===== src/rtl/caxi4interconnect_dwc_downconv_rdata_pack_if.sv =====
`default_nettype none
// ============================================================================
// Module      : caxi4interconnect_dwc_downconv_rdata_pack_if
// Description : Command, slave-side R and master-side R signals of the DWC
//               read-data packer, bundled for port connection.
// Revision    : 1.0 - initial release
// ============================================================================
interface caxi4interconnect_dwc_downconv_rdata_pack_if #(
  parameter int MASTER_DATA_WIDTH = 64,
  parameter int SLAVE_DATA_WIDTH  = 32,
  parameter int ID_WIDTH          = 1
);
  // Held read command
  logic                         cmd_valid;
  logic                         cmd_ready;
  logic [ID_WIDTH-1:0]          cmd_id;
  logic [7:0]                   cmd_len;
  logic [2:0]                   cmd_mst_size;
  logic [2:0]                   cmd_slv_size;
  logic [6:0]                   cmd_addr;
  // Narrow slave-side read data
  logic                         SLAVE_RVALID;
  logic                         SLAVE_RREADY;
  logic [SLAVE_DATA_WIDTH-1:0]  SLAVE_RDATA;
  logic [1:0]                   SLAVE_RRESP;
  logic                         SLAVE_RLAST;
  // Wide master-side read data
  logic                         MASTER_RVALID;
  logic                         MASTER_RREADY;
  logic [MASTER_DATA_WIDTH-1:0] MASTER_RDATA;
  logic [1:0]                   MASTER_RRESP;
  logic                         MASTER_RLAST;
  logic [ID_WIDTH-1:0]          MASTER_RID;
  // Framing diagnostic
  logic                         rlast_err;

  // Packer side: drives the pop, slave ready and the master R channel
  modport master (
    input  cmd_valid, cmd_id, cmd_len, cmd_mst_size, cmd_slv_size, cmd_addr,
    input  SLAVE_RVALID, SLAVE_RDATA, SLAVE_RRESP, SLAVE_RLAST,
    input  MASTER_RREADY,
    output cmd_ready, SLAVE_RREADY,
    output MASTER_RVALID, MASTER_RDATA, MASTER_RRESP, MASTER_RLAST, MASTER_RID,
    output rlast_err
  );

  // Environment side: command holder, slave R source and master R sink
  modport slave (
    output cmd_valid, cmd_id, cmd_len, cmd_mst_size, cmd_slv_size, cmd_addr,
    output SLAVE_RVALID, SLAVE_RDATA, SLAVE_RRESP, SLAVE_RLAST,
    output MASTER_RREADY,
    input  cmd_ready, SLAVE_RREADY,
    input  MASTER_RVALID, MASTER_RDATA, MASTER_RRESP, MASTER_RLAST, MASTER_RID,
    input  rlast_err
  );
endinterface
`default_nettype wire


===== src/rtl/caxi4interconnect_dwc_downconv_rdata_pack.sv =====
`default_nettype none
// ============================================================================
// Module      : caxi4interconnect_dwc_downconv_rdata_pack
// Description : Packs narrow slave R beats into wide master R beats for the
//               data-width down-converter, merges responses, generates master
//               RLAST and flags slave RLAST framing errors.
// Revision    : 1.0 - initial release
// ============================================================================
module caxi4interconnect_dwc_downconv_rdata_pack #(
  parameter int MASTER_DATA_WIDTH = 64,
  parameter int SLAVE_DATA_WIDTH  = 32,
  parameter int ID_WIDTH          = 1
) (
  input  logic ACLK,
  input  logic sysReset,
  caxi4interconnect_dwc_downconv_rdata_pack_if.master bus
);

  localparam int NSEG     = MASTER_DATA_WIDTH / SLAVE_DATA_WIDTH;
  localparam int SW_LOG   = $clog2(SLAVE_DATA_WIDTH / 8);
  localparam int MW_BYTES = MASTER_DATA_WIDTH / 8;

  typedef enum logic [1:0] {
    S_IDLE  = 2'd0,
    S_ACCUM = 2'd1,
    S_OUT   = 2'd2
  } state_t;

  state_t                       state;
  logic [6:0]                   addr_cur;
  logic [7:0]                   beat_cnt;
  logic [7:0]                   remaining;
  logic                         first_beat;
  logic [MASTER_DATA_WIDTH-1:0] pack_buf;
  logic [1:0]                   resp_acc;
  logic                         slave_ready_q;
  logic                         mvalid_q;
  logic                         mlast_q;
  logic [ID_WIDTH-1:0]          mid_q;
  logic                         rlast_err_q;

  logic [6:0] lane_off;
  logic [6:0] seg_idx;
  logic       replicate;
  logic       last_slave_beat;
  logic [6:0] next_mst_addr;

  // Slave beats needed to fill a master beat starting at addr
  function automatic logic [7:0] slv_needed_f(input logic [6:0] addr,
                                              input logic [2:0] mst,
                                              input logic [2:0] slv);
    logic [8:0] span;
    logic [8:0] off;
    span = 9'd1 << mst;
    off  = {2'b00, addr} & (span - 9'd1) & ~((9'd1 << slv) - 9'd1);
    if (mst > slv)
      return 8'((span - off) >> slv);
    return 8'd1;
  endfunction

  // Round addr up to the next 2^mst boundary (no change when aligned)
  function automatic logic [6:0] align_up_f(input logic [6:0] addr,
                                            input logic [2:0] mst);
    logic [7:0] mask;
    mask = (8'd1 << mst) - 8'd1;
    return 7'(({1'b0, addr} + mask) & ~mask);
  endfunction

  // Numeric max, but an exclusive-okay alongside a plain okay is only okay
  function automatic logic [1:0] resp_merge_f(input logic [1:0] a,
                                              input logic [1:0] b);
    if ((a == 2'd1 && b == 2'd0) || (a == 2'd0 && b == 2'd1))
      return 2'd0;
    return (a > b) ? a : b;
  endfunction

  assign lane_off        = addr_cur & 7'(MW_BYTES - 1);
  assign seg_idx         = lane_off >> SW_LOG;
  assign replicate       = (bus.cmd_mst_size <= bus.cmd_slv_size);
  assign last_slave_beat = (beat_cnt == bus.cmd_len) && (remaining == 8'd1);
  assign next_mst_addr   = align_up_f(addr_cur, bus.cmd_mst_size);

  // Pop coincides with the handshake of the final master beat
  assign bus.cmd_ready     = mvalid_q & bus.MASTER_RREADY & mlast_q;
  assign bus.SLAVE_RREADY  = slave_ready_q;
  assign bus.MASTER_RVALID = mvalid_q;
  assign bus.MASTER_RDATA  = pack_buf;
  assign bus.MASTER_RRESP  = resp_acc;
  assign bus.MASTER_RLAST  = mlast_q;
  assign bus.MASTER_RID    = mid_q;
  assign bus.rlast_err     = rlast_err_q;

  // Packer state machine: load command, accumulate slave beats, present master beat
  always_ff @(posedge ACLK or negedge sysReset) begin
    if (!sysReset) begin
      state         <= S_IDLE;
      addr_cur      <= '0;
      beat_cnt      <= '0;
      remaining     <= '0;
      first_beat    <= 1'b0;
      pack_buf      <= '0;
      resp_acc      <= '0;
      slave_ready_q <= 1'b0;
      mvalid_q      <= 1'b0;
      mlast_q       <= 1'b0;
      mid_q         <= '0;
      rlast_err_q   <= 1'b0;
    end else begin
      rlast_err_q <= 1'b0;
      case (state)
        S_IDLE: begin
          if (bus.cmd_valid) begin
            addr_cur      <= bus.cmd_addr;
            beat_cnt      <= '0;
            remaining     <= slv_needed_f(bus.cmd_addr, bus.cmd_mst_size, bus.cmd_slv_size);
            pack_buf      <= '0;
            resp_acc      <= '0;
            first_beat    <= 1'b1;
            slave_ready_q <= 1'b1;
            state         <= S_ACCUM;
          end
        end
        S_ACCUM: begin
          if (bus.SLAVE_RVALID) begin
            for (int i = 0; i < NSEG; i++) begin
              if (replicate || seg_idx == 7'(i))
                pack_buf[i*SLAVE_DATA_WIDTH +: SLAVE_DATA_WIDTH] <= bus.SLAVE_RDATA;
            end
            resp_acc    <= first_beat ? bus.SLAVE_RRESP
                                      : resp_merge_f(resp_acc, bus.SLAVE_RRESP);
            first_beat  <= 1'b0;
            addr_cur    <= addr_cur + (7'd1 << bus.cmd_slv_size);
            rlast_err_q <= (bus.SLAVE_RLAST != last_slave_beat);
            remaining   <= remaining - 8'd1;
            if (remaining == 8'd1) begin
              slave_ready_q <= 1'b0;
              mvalid_q      <= 1'b1;
              mlast_q       <= (beat_cnt == bus.cmd_len);
              mid_q         <= bus.cmd_id;
              state         <= S_OUT;
            end
          end
        end
        S_OUT: begin
          if (bus.MASTER_RREADY) begin
            mvalid_q <= 1'b0;
            if (mlast_q) begin
              mlast_q <= 1'b0;
              state   <= S_IDLE;
            end else begin
              beat_cnt      <= beat_cnt + 8'd1;
              addr_cur      <= next_mst_addr;
              remaining     <= slv_needed_f(next_mst_addr, bus.cmd_mst_size, bus.cmd_slv_size);
              pack_buf      <= '0;
              resp_acc      <= '0;
              first_beat    <= 1'b1;
              slave_ready_q <= 1'b1;
              state         <= S_ACCUM;
            end
          end
        end
        default: state <= S_IDLE;
      endcase
    end
  end

endmodule
`default_nettype wire


===== src/flat_wrapper.sv =====
// flat-port wrapper written by rule: the top's interface ports become plain ports
module caxi4interconnect_dwc_downconv_rdata_pack_flat 
#(
  parameter int MASTER_DATA_WIDTH = 64,
  parameter int SLAVE_DATA_WIDTH  = 32,
  parameter int ID_WIDTH          = 1
)
  (ACLK, sysReset, bus_cmd_valid, bus_cmd_id, bus_cmd_len, bus_cmd_mst_size, bus_cmd_slv_size, bus_cmd_addr, bus_SLAVE_RVALID, bus_SLAVE_RDATA, bus_SLAVE_RRESP, bus_SLAVE_RLAST, bus_MASTER_RREADY, bus_cmd_ready, bus_SLAVE_RREADY, bus_MASTER_RVALID, bus_MASTER_RDATA, bus_MASTER_RRESP, bus_MASTER_RLAST, bus_MASTER_RID, bus_rlast_err);
  caxi4interconnect_dwc_downconv_rdata_pack_if #(.MASTER_DATA_WIDTH(MASTER_DATA_WIDTH), .SLAVE_DATA_WIDTH(SLAVE_DATA_WIDTH), .ID_WIDTH(ID_WIDTH)) bus_i ();
  input  logic ACLK;
  input  logic sysReset;
  input wire logic [$bits(bus_i.cmd_valid)-1:0] bus_cmd_valid;
  input wire logic [$bits(bus_i.cmd_id)-1:0] bus_cmd_id;
  input wire logic [$bits(bus_i.cmd_len)-1:0] bus_cmd_len;
  input wire logic [$bits(bus_i.cmd_mst_size)-1:0] bus_cmd_mst_size;
  input wire logic [$bits(bus_i.cmd_slv_size)-1:0] bus_cmd_slv_size;
  input wire logic [$bits(bus_i.cmd_addr)-1:0] bus_cmd_addr;
  input wire logic [$bits(bus_i.SLAVE_RVALID)-1:0] bus_SLAVE_RVALID;
  input wire logic [$bits(bus_i.SLAVE_RDATA)-1:0] bus_SLAVE_RDATA;
  input wire logic [$bits(bus_i.SLAVE_RRESP)-1:0] bus_SLAVE_RRESP;
  input wire logic [$bits(bus_i.SLAVE_RLAST)-1:0] bus_SLAVE_RLAST;
  input wire logic [$bits(bus_i.MASTER_RREADY)-1:0] bus_MASTER_RREADY;
  output wire logic [$bits(bus_i.cmd_ready)-1:0] bus_cmd_ready;
  output wire logic [$bits(bus_i.SLAVE_RREADY)-1:0] bus_SLAVE_RREADY;
  output wire logic [$bits(bus_i.MASTER_RVALID)-1:0] bus_MASTER_RVALID;
  output wire logic [$bits(bus_i.MASTER_RDATA)-1:0] bus_MASTER_RDATA;
  output wire logic [$bits(bus_i.MASTER_RRESP)-1:0] bus_MASTER_RRESP;
  output wire logic [$bits(bus_i.MASTER_RLAST)-1:0] bus_MASTER_RLAST;
  output wire logic [$bits(bus_i.MASTER_RID)-1:0] bus_MASTER_RID;
  output wire logic [$bits(bus_i.rlast_err)-1:0] bus_rlast_err;
  assign bus_i.cmd_valid = bus_cmd_valid;
  assign bus_i.cmd_id = bus_cmd_id;
  assign bus_i.cmd_len = bus_cmd_len;
  assign bus_i.cmd_mst_size = bus_cmd_mst_size;
  assign bus_i.cmd_slv_size = bus_cmd_slv_size;
  assign bus_i.cmd_addr = bus_cmd_addr;
  assign bus_i.SLAVE_RVALID = bus_SLAVE_RVALID;
  assign bus_i.SLAVE_RDATA = bus_SLAVE_RDATA;
  assign bus_i.SLAVE_RRESP = bus_SLAVE_RRESP;
  assign bus_i.SLAVE_RLAST = bus_SLAVE_RLAST;
  assign bus_i.MASTER_RREADY = bus_MASTER_RREADY;
  assign bus_cmd_ready = bus_i.cmd_ready;
  assign bus_SLAVE_RREADY = bus_i.SLAVE_RREADY;
  assign bus_MASTER_RVALID = bus_i.MASTER_RVALID;
  assign bus_MASTER_RDATA = bus_i.MASTER_RDATA;
  assign bus_MASTER_RRESP = bus_i.MASTER_RRESP;
  assign bus_MASTER_RLAST = bus_i.MASTER_RLAST;
  assign bus_MASTER_RID = bus_i.MASTER_RID;
  assign bus_rlast_err = bus_i.rlast_err;
  caxi4interconnect_dwc_downconv_rdata_pack #(.MASTER_DATA_WIDTH(MASTER_DATA_WIDTH), .SLAVE_DATA_WIDTH(SLAVE_DATA_WIDTH), .ID_WIDTH(ID_WIDTH)) u_core (.ACLK(ACLK), .sysReset(sysReset), .bus(bus_i));
endmodule

===== config.mk =====
export PLATFORM = asap7
export DESIGN_NAME = caxi4interconnect_dwc_downconv_rdata_pack_flat
export DESIGN_NICKNAME = d
export VERILOG_FILES = /design/src/rtl/caxi4interconnect_dwc_downconv_rdata_pack_if.sv /design/src/rtl/caxi4interconnect_dwc_downconv_rdata_pack.sv /design/src/flat_wrapper.sv
export SDC_FILE = /design/constraint.sdc
export NUM_CORES = 1
export LEC_CHECK = 0
export ABC_AREA = 1
export BUFFER_PORTS_ARGS = -buffer_cell BUFx4_ASAP7_75t_R
export CAP_MARGIN = 5
export CORE_UTILIZATION = 40
export CORNER = WC
export DETAILED_ROUTE_END_ITERATION = 12
export HOLD_SLACK_MARGIN = 12.0
export SYNTH_ARGS = -nofsm -noshare
export SYNTH_HDL_FRONTEND = slang
export SYNTH_SLANG_ARGS = --single-unit
export TNS_END_PERCENT = 1

===== constraint.sdc =====
# times in ps, capacitances in fF
create_clock -name ACLK -period 718 [get_ports ACLK]
set_input_delay 0 -clock ACLK [delete_from_list [all_inputs] [get_ports ACLK]]
set_output_delay 0 -clock ACLK [all_outputs]
set_load 1 [all_outputs]

==> flow_metrics.py, run 1 <==
metrics = {
    "clocking": {
        "cts_tree": "built",
        "cts_setup_buffers": 0,
        "path_clk_slew_ps": 44,
        "clk_latency_ps": 97,
        "clock_path_buffers": 2,
        "clock_sink_count": 93,
        "cts_buffers": 9,
        "cts-root-buf": "BUFx4",
        "htree_levels": 3,
    },
    "setup_path": {
        "cpPeakStageDelay_ps": 135,
        "crit_chain": "NOR2x2, INVx4, OAI22x1, NOR2x2, NAND2x2, INVx4, NAND2x2, INVx3, AND3x1, BUFx2, AO21x2",
        "regToRegSetupSlack_ps": 93,
        "required_ps": 811,
        "criticalPathCategory": "reg2reg",
        "start_kind": "register",
        "reg2reg_to": "u_core.bus.MASTER_RDATA[46]",
        "r2r.worst_path.cells": 11,
        "cp_max_fo": 32,
        "cp-end-kind": "register",
        "critPathBufInv": 4,
        "r2r-start": "u_core.state[0]",
        "crit_arrival_ps": 718,
        "slowest_stage": "DFFASRHQNx1",
        "crit_family": "simple AND/OR/NAND/NOR gates",
    },
    "timing": {
        "clock.fmax_mhz": 1600,
        "fin_skew_ps": 7.30,
        "min_period_over_period_pct": 87.0,
        "hold_viol_final": 0,
        "period_minus_slack_ps": 625,
        "fin_hold_ws_ps": 9.93,
        "finalSetupViolCount": 0,
        "worstMarginPinSlew_ps": 222,
        "setup_tns_ps": 0,
        "maxSlewViolCount": 0,
        "rsz0062_at_grt": "no",
        "max_slew_margin_pct": 30.7,
    },
    "synthesis": {
        "synth.area.top_cells": "DFFASRHQNx1 41%, AND3x1 8.1%, AO21x2 7.0%",
        "yosys_warnings": 1,
        "syn-instance-count": 664,
        "ys_types": 42,
        "syn_area_um2": 87.0,
        "syn_avg_cell_area_um2": 0.131,
        "ys_seq_elements": 93,
        "yosys.area.top_type": "DFFASRHQNx1",
        "ys_seq_area_share_pct": 40.5,
        "synth_top_area_share_pct": 40.5,
    },
    "route": {
        "drc": 0,
        "post_drt_wl_per_cell_um": 1.89,
        "vias": 7213,
        "ant_nets": 0,
        "vias_per_cell": 6.42,
        "routed_wl_um": 2120,
        "first_pass_iters": 4,
        "drt-initial-drc-count": 191,
    },
    "placement": {
        "hpwl_um": 1530,
        "gp_congestion": 0.556,
        "portBuffers": 133,
        "dp_cells": 972,
    },
    "die": {
        "num_rows": 54,
        "die_h_um": 16.7,
        "coreArea_um2": 214,
        "design.portCount": 134,
        "initial_core_util_pct": 40.6,
        "die_w_um": 16.7,
        "die_area_um2": 281,
    },
    "pwr": {
        "power.density_mw_per_mm2": 5320,
        "ir_worst_vdd_mv": 1.98,
        "p_leak_nw": 1240,
    },
    "global_route": {
        "grtUsageTotal_pct": 9.26,
        "grt_pass1_wl_um": 3400,
        "grt_max_degree": 81,
        "gr-total-overflow": 0,
        "grt_pass1_vias": 6792,
    },
    "final_layout": {
        "fin_nets": 1073,
        "diodes": 0,
        "fin_cells": 1123,
        "drive_gt1_share_pct": 42.1,
        "area_growth_pct": 34.8,
    },
    "hold_path": {
        "hold_path_class": "in2async",
    },
    "status": {
        "status": "completed",
    },
    "run": {
        "cap_violations": 0,
    },
}
[cell type report]
cell class,instances,area [um^2]
fillers,1149,96.9
multi-input cells,412,43.0
flip-flops and latches,93,35.3
repair buffers,274,24.0
inverters,127,5.82
tie cells,93,4.07
well taps,108,3.15
clock buffers,11,1.30
clock inverters,5,0.714
[kinds of logic after synthesis]
group / synth area share, %
and+or+nand+nor: 23.7
AOI/OAI and AO/OA: 21.8
buffers and inverters: 10.0
DFF: 40.5
xor gates and xnor gates: 3.69
adders and majority gates: 0.235
other: 0.0503
[cells in the mapped netlist (all sizes together)]
| master | n |
|---|---|
| XNOR2 | 6 |
| NOR3 | 1 |
| AOI22 | 8 |
| NOR2 | 54 |
| OA21 | 6 |
| TIEHI | 1 |
| INV | 127 |
| AOI211 | 1 |
| FA | 1 |
| AO221 | 3 |
| AO22 | 2 |
| AO21 | 87 |
| AOI221 | 2 |
| AND3 | 81 |
| OR2 | 1 |
| OR4 | 2 |
| AND5 | 3 |
| OR3 | 14 |
| OAI22 | 2 |
| AND4 | 4 |
| AND2 | 24 |
| XOR2 | 14 |
| NAND3 | 8 |
| NAND2 | 26 |
| OR5 | 1 |
| OA211 | 7 |
| BUF | 31 |
| OAI21 | 28 |
| DFFASRHQN | 93 |
| AOI21 | 23 |
| AO32 | 3 |
[sequential cells by signal, indices dropped and copies added (netlist names)]
register	flops
u_core.bus.MASTER_RRESP	2
u_core.bus.MASTER_RID	1
u_core.bus.MASTER_RDATA	64
u_core.bus.rlast_err	1
u_core.state	2
u_core.first_beat	1
u_core.remaining	8
u_core.bus.MASTER_RVALID	1
u_core.addr_cur	3
u_core.bus.SLAVE_RREADY	1
u_core.beat_cnt	8
u_core.bus.MASTER_RLAST	1
[per-layer routing]
metal | vias up | wire length, um | track usage, %
M5 | 0 | 52 | 1.86
M7 | - | 0 | 0
M2 | 3942 | 824 | 21.6
M3 | 434 | 1060 | 19.1
M6 | 0 | 0 | 0
M4 | 68 | 184 | 2.45
M1 | 2769 | - | -
[worst min-delay path, delay by kind of cell]
kind     cells  cell delay, ps
buf+inv      5             160
[layout by cell type (no fill, tap or decap), types with 2 or more instances in the layout]
| cell | n |
|---|---|
| OAI21x1 | 28 |
| NAND2x1 | 22 |
| AO21x1 | 27 |
| AND2x2 | 24 |
| AOI22x1 | 8 |
| INVx4 | 4 |
| DFFASRHQNx1 | 93 |
| AO32x1 | 3 |
| XOR2x2 | 14 |
| AND4x1 | 4 |
| AND5x1 | 3 |
| OAI22x1 | 2 |
| NOR2x1 | 48 |
| OR3x1 | 14 |
| AND3x1 | 81 |
| AOI21x1 | 23 |
| OA21x2 | 6 |
| AOI221x1 | 2 |
| XNOR2x2 | 6 |
| INVx2 | 2 |
| AO221x1 | 3 |
| BUFx4 | 142 |
| BUFx2 | 139 |
| OA211x2 | 7 |
| NAND2x2 | 4 |
| BUFx8 | 2 |
| NAND3x1 | 8 |
| TIEHIx1 | 93 |
| AO21x2 | 60 |
| INVx3 | 4 |
| AO22x1 | 2 |
| INVx1 | 119 |
| NOR2x2 | 6 |
[where the power goes]
| part | switching, mW | total, mW | internal [mW] |
|---|---|---|---|
| registers | 0.0239 | 0.194 | 0.169 |
| clock network | 0.0428 | 0.0723 | 0.0295 |
| logic | 0.171 | 0.358 | 0.186 |
| total | 0.237 | 0.624 | 0.385 |
[what timing repair did]
item                       4_1_cts  5_1_grt
hold endpoints to repair       153       22
hold buffers                   120       15
setup endpoints to repair        0        0
[stage by stage]
stage / total power, mW / cell area, um^2 / utilization [%] / setup WS, ps
final: 0.624 / 117 / 54.8 / 93.4
after global placement: 0.535 / 105 / 49.2 / 132
after detailed placement: 0.538 / 105 / 49.2 / 124
after floorplan: 0.450 / 91.0 / - / 182
after global routing: 0.649 / 117 / 54.8 / 61.1
after CTS: 0.624 / 116 / 54.3 / 95.7
[worst max-delay path by stage]
stage               slack, ps            start  cells past startpoint                          end
CTS                        96  u_core.state[0]                     11  u_core.bus.MASTER_RDATA[46]
global route               61  u_core.state[0]                     11  u_core.bus.MASTER_RDATA[46]
finish                     93  u_core.state[0]                     11  u_core.bus.MASTER_RDATA[46]
global placement          132  u_core.state[0]                     10  u_core.bus.MASTER_RDATA[37]
floorplan                 182  u_core.state[0]                     12           u_core.beat_cnt[5]
detailed placement        124  u_core.state[0]                     10  u_core.bus.MASTER_RDATA[42]
(Power assumes the default switching activity.)
==> run 2: changes to the inputs <==
ABC_AREA = unset   (was 1)
PLACE_DENSITY = 0.63   (was unset)
==> run 2 against run 1 <==
Effect of this change: worst hold slack better by 2.9 ps; sequential share of layout area rose by 1.1 points; critical endpoint is now u_core.bus.MASTER_RDATA[56]; clock skew fell by 0.21 ps; critical path type unchanged; die area is 1.2% lower.
==> flow_metrics.py, run 2 <==
metrics = {
    "status": {
        "status": "completed",
    },
    "die": {
        "die_h_um": 16.6,
        "die_w_um": 16.6,
        "design.portCount": 134,
        "num_rows": 53,
        "die_area_um2": 277,
        "initial_core_util_pct": 41.1,
        "coreArea_um2": 209,
    },
    "timing": {
        "min_period_over_period_pct": 86.0,
        "clock.fmax_mhz": 1620,
        "worstMarginPinSlew_ps": 247,
        "maxSlewViolCount": 0,
        "period_minus_slack_ps": 617,
        "setup_tns_ps": 0,
        "rsz0062_at_grt": "no",
        "finalSetupViolCount": 0,
        "hold_viol_final": 0,
        "fin_hold_ws_ps": 12.8,
        "fin_skew_ps": 7.09,
        "max_slew_margin_pct": 22.8,
    },
    "route": {
        "wl_m2_um": 813,
        "post_drt_wl_per_cell_um": 1.96,
        "drc": 0,
        "vias": 7093,
        "m4_length_um": 194,
        "ant_nets": 0,
        "vias_per_cell": 6.66,
        "m3WireLength_um": 1010,
        "first_pass_iters": 4,
        "routed_wl_um": 2090,
        "drt-initial-drc-count": 226,
    },
    "final_layout": {
        "layout.cells.most_common_list": "142 x BUFx4, 101 x BUFx2, 94 x INVx1",
        "nFillCells": 1093,
        "area_growth_pct": 31.7,
        "diodes": 0,
        "drive_gt1_share_pct": 35.0,
        "largest_register_ffs": 64,
        "final_common_cell": "BUFx4",
        "multiInputGateArea_um2": 42.7,
        "regArea_um2": 35.3,
        "fin_nets": 1017,
    },
    "setup_path": {
        "criticalPathCategory": "reg2reg",
        "cp-end-kind": "register",
        "cp_max_fo": 32,
        "crit_arrival_ps": 684,
        "required_ps": 785,
        "start_kind": "register",
    },
    "synthesis": {
        "syn_avg_cell_area_um2": 0.131,
        "yosys.area.top_type": "DFFASRHQNx1",
        "ys_seq_area_share_pct": 41.1,
        "syn_area_um2": 85.8,
        "yosysMostFrequentCell": "INVx1",
        "yosys_warnings": 1,
        "ys_async_sr_fraction_pct": 100,
        "ys_seq_elements": 93,
        "synth_top_area_share_pct": 41.1,
        "ys_types": 39,
        "synth_common_cells": "94 x INVx1, 93 x DFFASRHQNx1, 91 x AO21x1, 74 x NOR2x1, 57 x AND3x1",
        "syn-instance-count": 654,
        "synth.area.top_cells": "DFFASRHQNx1 41%, AO21x1 9.3%, NOR2x1 7.5%",
        "synth-main-ff-cell": "DFFASRHQNx1",
    },
    "placement": {
        "portBuffers": 133,
        "gp_congestion": 0.571,
        "hpwl_um": 1490,
    },
    "clocking": {
        "cts_tree": "built",
        "clk_latency_ps": 96,
        "cts_buffers": 9,
        "clock_sink_count": 93,
        "path_clk_slew_ps": 42,
        "htree_levels": 3,
        "cts-root-buf": "BUFx4",
        "clock_path_buffers": 2,
    },
    "pwr": {
        "combPwrFrac_pct": 41.1,
        "intPower_mw": 0.266,
        "power.density_mw_per_mm2": 3550,
        "ir_worst_vdd_mv": 1.06,
        "clockPowerShare_pct": 18.8,
        "p_seq_share_pct": 40.1,
        "p_leak_nw": 1140,
        "power.switching_mw": 0.134,
        "swShare_pct": 33.4,
    },
    "run": {
        "cap_violations": 0,
    },
    "global_route": {
        "gr-total-overflow": 0,
        "grtUsageTotal_pct": 9.01,
        "grt_pass1_wl_um": 3330,
        "grt_max_degree": 54,
        "grt_pass1_vias": 6681,
    },
    "hold_path": {
        "hold_path_class": "in2async",
    },
}
-- run 2: cell types whose count changed after synthesis, moves of 8 or more --
cell	previous run	this run
INVx1	119	94
AND2x2	24	16
AOI21x1	23	13
BUFx2	20	29
NOR2x1	48	74
AO21x1	27	91
AO21x2	60	0
AND3x1	81	57
OAI21x1	28	14
OR2x2	1	10
-- run 2: worst paths after layout --
kind	start	endpoint	slack [ps]	cells past startpoint
min	sysReset	u_core.bus.MASTER_RDATA[22]	13	5
max in group asynchronous	sysReset	u_core.bus.MASTER_RDATA[0]	592	5
max	u_core.state[1]	u_core.bus.MASTER_RDATA[56]	101	8
min reg2reg	u_core.remaining[7]	u_core.remaining[7]	96	1
max reg2reg	u_core.state[1]	u_core.bus.MASTER_RDATA[56]	101	8
min in group ACLK	bus_SLAVE_RDATA[25]	u_core.bus.MASTER_RDATA[57]	18	5
-- run 2: cell type report --
type / count / area share [%]
repair buffers: 238 / 19.0
multi-input cells: 422 / 37.8
tie cells: 93 / 3.60
clock inverters: 3 / 0.439
well taps: 106 / 2.74
inverters: 97 / 3.81
flip-flops and latches: 93 / 31.2
clock buffers: 13 / 1.42
-- run 2: stage by stage --
stage	util, %	setup slack (ps)	std cells	cell area, um^2	power, mW
after CTS	53.9	106	1059	113	0.403
after detailed placement	49.7	112	951	104	0.322
final	54.2	101	1065	113	0.402
after floorplan	-	157	746	89.8	0.265
after global routing	54.2	80.5	1065	113	0.416
after global placement	49.7	118	951	104	0.320
-- run 2: cell families after synthesis --
group	synth area share (%)
fa+ha+maj	0.544
buf+inv	9.11
compound gates	20.5
simple gates	24.7
flops	41.1
other cells	0.0510
xor+xnor	4.11
-- run 2: power by group through the flow --
stage | registers, mW | logic [mW] | clock network [mW]
detailed placement | 0.164 | 0.158 | 0
finish | 0.161 | 0.165 | 0.0755
global placement | 0.163 | 0.157 | 0
CTS | 0.161 | 0.165 | 0.0769
global route | 0.163 | 0.173 | 0.0800
floorplan | 0.160 | 0.105 | 0
-- run 2: worst max-delay path: stages (launching register included) --
cell	delay, ps
DFFASRHQNx1	128
INVx1	65
AND3x1	68
NOR2x1	40
NAND2x1	53
AOI21x1	88
BUFx6f	81
NOR2x1	23
AO21x1	28
-- run 2: per-layer routing --
metal,global-route usage (%),part of all wire [%],vias to the layer above
M4,2.16,9.3,80
M3,18.0,48,434
M2,21.4,39,3897
M7,0,0,-
M6,0,0,0
M5,2.45,3.4,0
M1,-,-,2682
-- run 2: repair_timing --
item / CTS / global route
endpoints found under the setup margin: 0 / 0
hold buffers: 92 / 6
endpoints found under the hold margin: 129 / 6
setup buffers: 0 / 0
==> run 3: changes to the inputs <==
CTS_BUF_LIST = BUFx16f_ASAP7_75t_R   (was unset)
==> run 3 against run 2 <==
Effect of this change: register-to-register slack better by 3 ps; first-iteration DRC count is 9.3% lower; critical path depth stayed put; via count fell by 3.0%; critical endpoint unchanged; combinational power is 2% lower.
==> flow_metrics.py, run 3 (synthesis results as in run 2) <==
metrics = {
    "timing": {
        "hold_viol_final": 0,
        "finalSetupViolCount": 0,
        "maxSlewViolCount": 0,
        "rsz0062_at_grt": "no",
        "fin_skew_ps": 4.71,
        "period_minus_slack_ps": 615,
        "clock.fmax_mhz": 1630,
        "worstMarginPinSlew_ps": 245,
        "max_slew_margin_pct": 23.3,
        "setup_tns_ps": 0,
        "min_period_over_period_pct": 85.6,
    },
    "die": {
        "initial_core_util_pct": 41.1,
        "die_w_um": 16.6,
        "coreArea_um2": 209,
        "num_rows": 53,
        "die_h_um": 16.6,
        "design.portCount": 134,
        "die_area_um2": 277,
    },
    "route": {
        "routed_wl_um": 2040,
        "vias_per_cell": 6.81,
        "first_pass_iters": 4,
        "drt-initial-drc-count": 205,
        "ant_nets": 0,
        "post_drt_wl_per_cell_um": 2.02,
        "drc": 0,
        "vias": 6883,
    },
    "setup_path": {
        "cp-end-kind": "register",
        "criticalPathCategory": "reg2reg",
        "crit_arrival_ps": 647,
        "required_ps": 750,
        "cp_max_fo": 32,
        "start_kind": "register",
    },
    "clocking": {
        "path_clk_slew_ps": 17,
        "cts-root-buf": "BUFx16f",
        "clock_sink_count": 93,
        "clk_latency_ps": 66,
        "cts_setup_buffers": 0,
        "cts_tree": "built",
        "htree_levels": 3,
        "cts_buffers": 9,
        "clock_path_buffers": 2,
    },
    "hold_path": {
        "hold_path_class": "in2reg",
    },
    "placement": {
        "gp_congestion": 0.571,
        "hpwl_um": 1490,
        "dp_cells": 951,
        "placed_area_um2": 104,
        "portBuffers": 133,
    },
    "global_route": {
        "grtUsageTotal_pct": 8.86,
        "gr-total-overflow": 0,
        "grt_pass1_wl_um": 3240,
        "grt_pass1_vias": 6442,
        "grt_max_degree": 54,
    },
    "run": {
        "cap_violations": 0,
    },
    "final_layout": {
        "final_common_cell": "BUFx4",
        "fin_cells": 1010,
        "final_area_um2": 110,
        "area_growth_pct": 28.7,
        "layout.cells.most_common_list": "133 x BUFx4, 95 x INVx1, 93 x DFFASRHQNx1, 93 x TIEHIx1, 91 x AO21x1",
        "nFillCells": 1076,
        "largest_register_ffs": 64,
        "diodes": 0,
        "fin_nets": 962,
        "drive_gt1_share_pct": 31.0,
    },
    "pwr": {
        "p_leak_nw": 1130,
        "power.density_mw_per_mm2": 4000,
        "ir_worst_vdd_mv": 1.72,
    },
    "status": {
        "status": "completed",
    },
}
-- run 3: cell types whose count changed in the layout (fill, tap and decap cells not counted) --
| cell | previous run | this run |
|---|---|---|
| BUFx10 | 3 | 0 |
| BUFx16f | 0 | 9 |
| BUFx2 | 101 | 45 |
| BUFx4 | 142 | 133 |
| INVx1 | 94 | 95 |
| INVx2 | 2 | 5 |
-- run 3: timing repair --
action / in CTS / in global routing
endpoints found under the hold margin: 116 / 0
setup endpoints to repair: 0 / 0
hold buffers: 43 / 0
-- run 3: final cells by class --
cell class / instances / area, um^2 / area share (%)
inverters: 97 / 4.30 / 3.89
multi-input cells: 422 / 42.7 / 38.7
repair buffers: 183 / 17.5 / 15.8
tie cells: 93 / 4.07 / 3.68
well taps: 106 / 3.09 / 2.80
clock buffers: 9 / 2.89 / 2.61
flip-flops and latches: 93 / 35.3 / 31.9
clock inverters: 7 / 0.714 / 0.647
-- run 3: where the power goes --
| group | internal (mW) | switching (mW) |
|---|---|---|
| logic | 0.0926 | 0.0675 |
| registers | 0.138 | 0.0243 |
| clock network | 0.0702 | 0.0486 |
| total | 0.301 | 0.140 |
-- run 3: path summary, 6_finish.rpt --
| path | start | to | slack [ps] | cells after the start |
|---|---|---|---|---|
| max | u_core.state[1] | u_core.bus.MASTER_RDATA[56] | 103 | 8 |
| max reg2reg | u_core.state[1] | u_core.bus.MASTER_RDATA[56] | 103 | 8 |
| max in group asynchronous | sysReset | u_core.bus.MASTER_RDATA[60] | 584 | 4 |
| min reg2reg | u_core.remaining[7] | u_core.remaining[7] | 98 | 1 |
| min | bus_SLAVE_RLAST | u_core.bus.rlast_err | 15 | 3 |
| min in group asynchronous | sysReset | u_core.bus.MASTER_RDATA[21] | 28 | 4 |
-- run 3: metal layers --
metal | track usage, % | routed length, um | vias to the layer above | share of wire, %
M1 | - | - | 2572 | -
M2 | 21.1 | 794 | 3776 | 39
M3 | 17.5 | 968 | 454 | 47
M4 | 2.24 | 202 | 81 | 9.9
M5 | 2.55 | 74 | 0 | 3.6
M6 | 0 | 0 | 0 | 0
M7 | 0 | 0 | - | 0
-- run 3: metrics by stage --
stage	util (%)	hold WS, ps	worst slack [ps]	power [mW]
final	53.0	14.6	103	0.442
after detailed placement	49.7	44.2	112	0.322
after global placement	49.7	43.1	118	0.320
after global routing	53.0	12.7	82.0	0.457
after CTS	53.0	12.8	109	0.444
after floorplan	-	-28.2	157	0.265
-- run 3: worst max-delay path, stage by stage, from the launching register on --
cell	delay, ps
DFFASRHQNx1	119
INVx1	65
AND3x1	68
NOR2x1	39
NAND2x1	53
AOI21x1	88
BUFx6f	78
NOR2x1	24
AO21x1	28
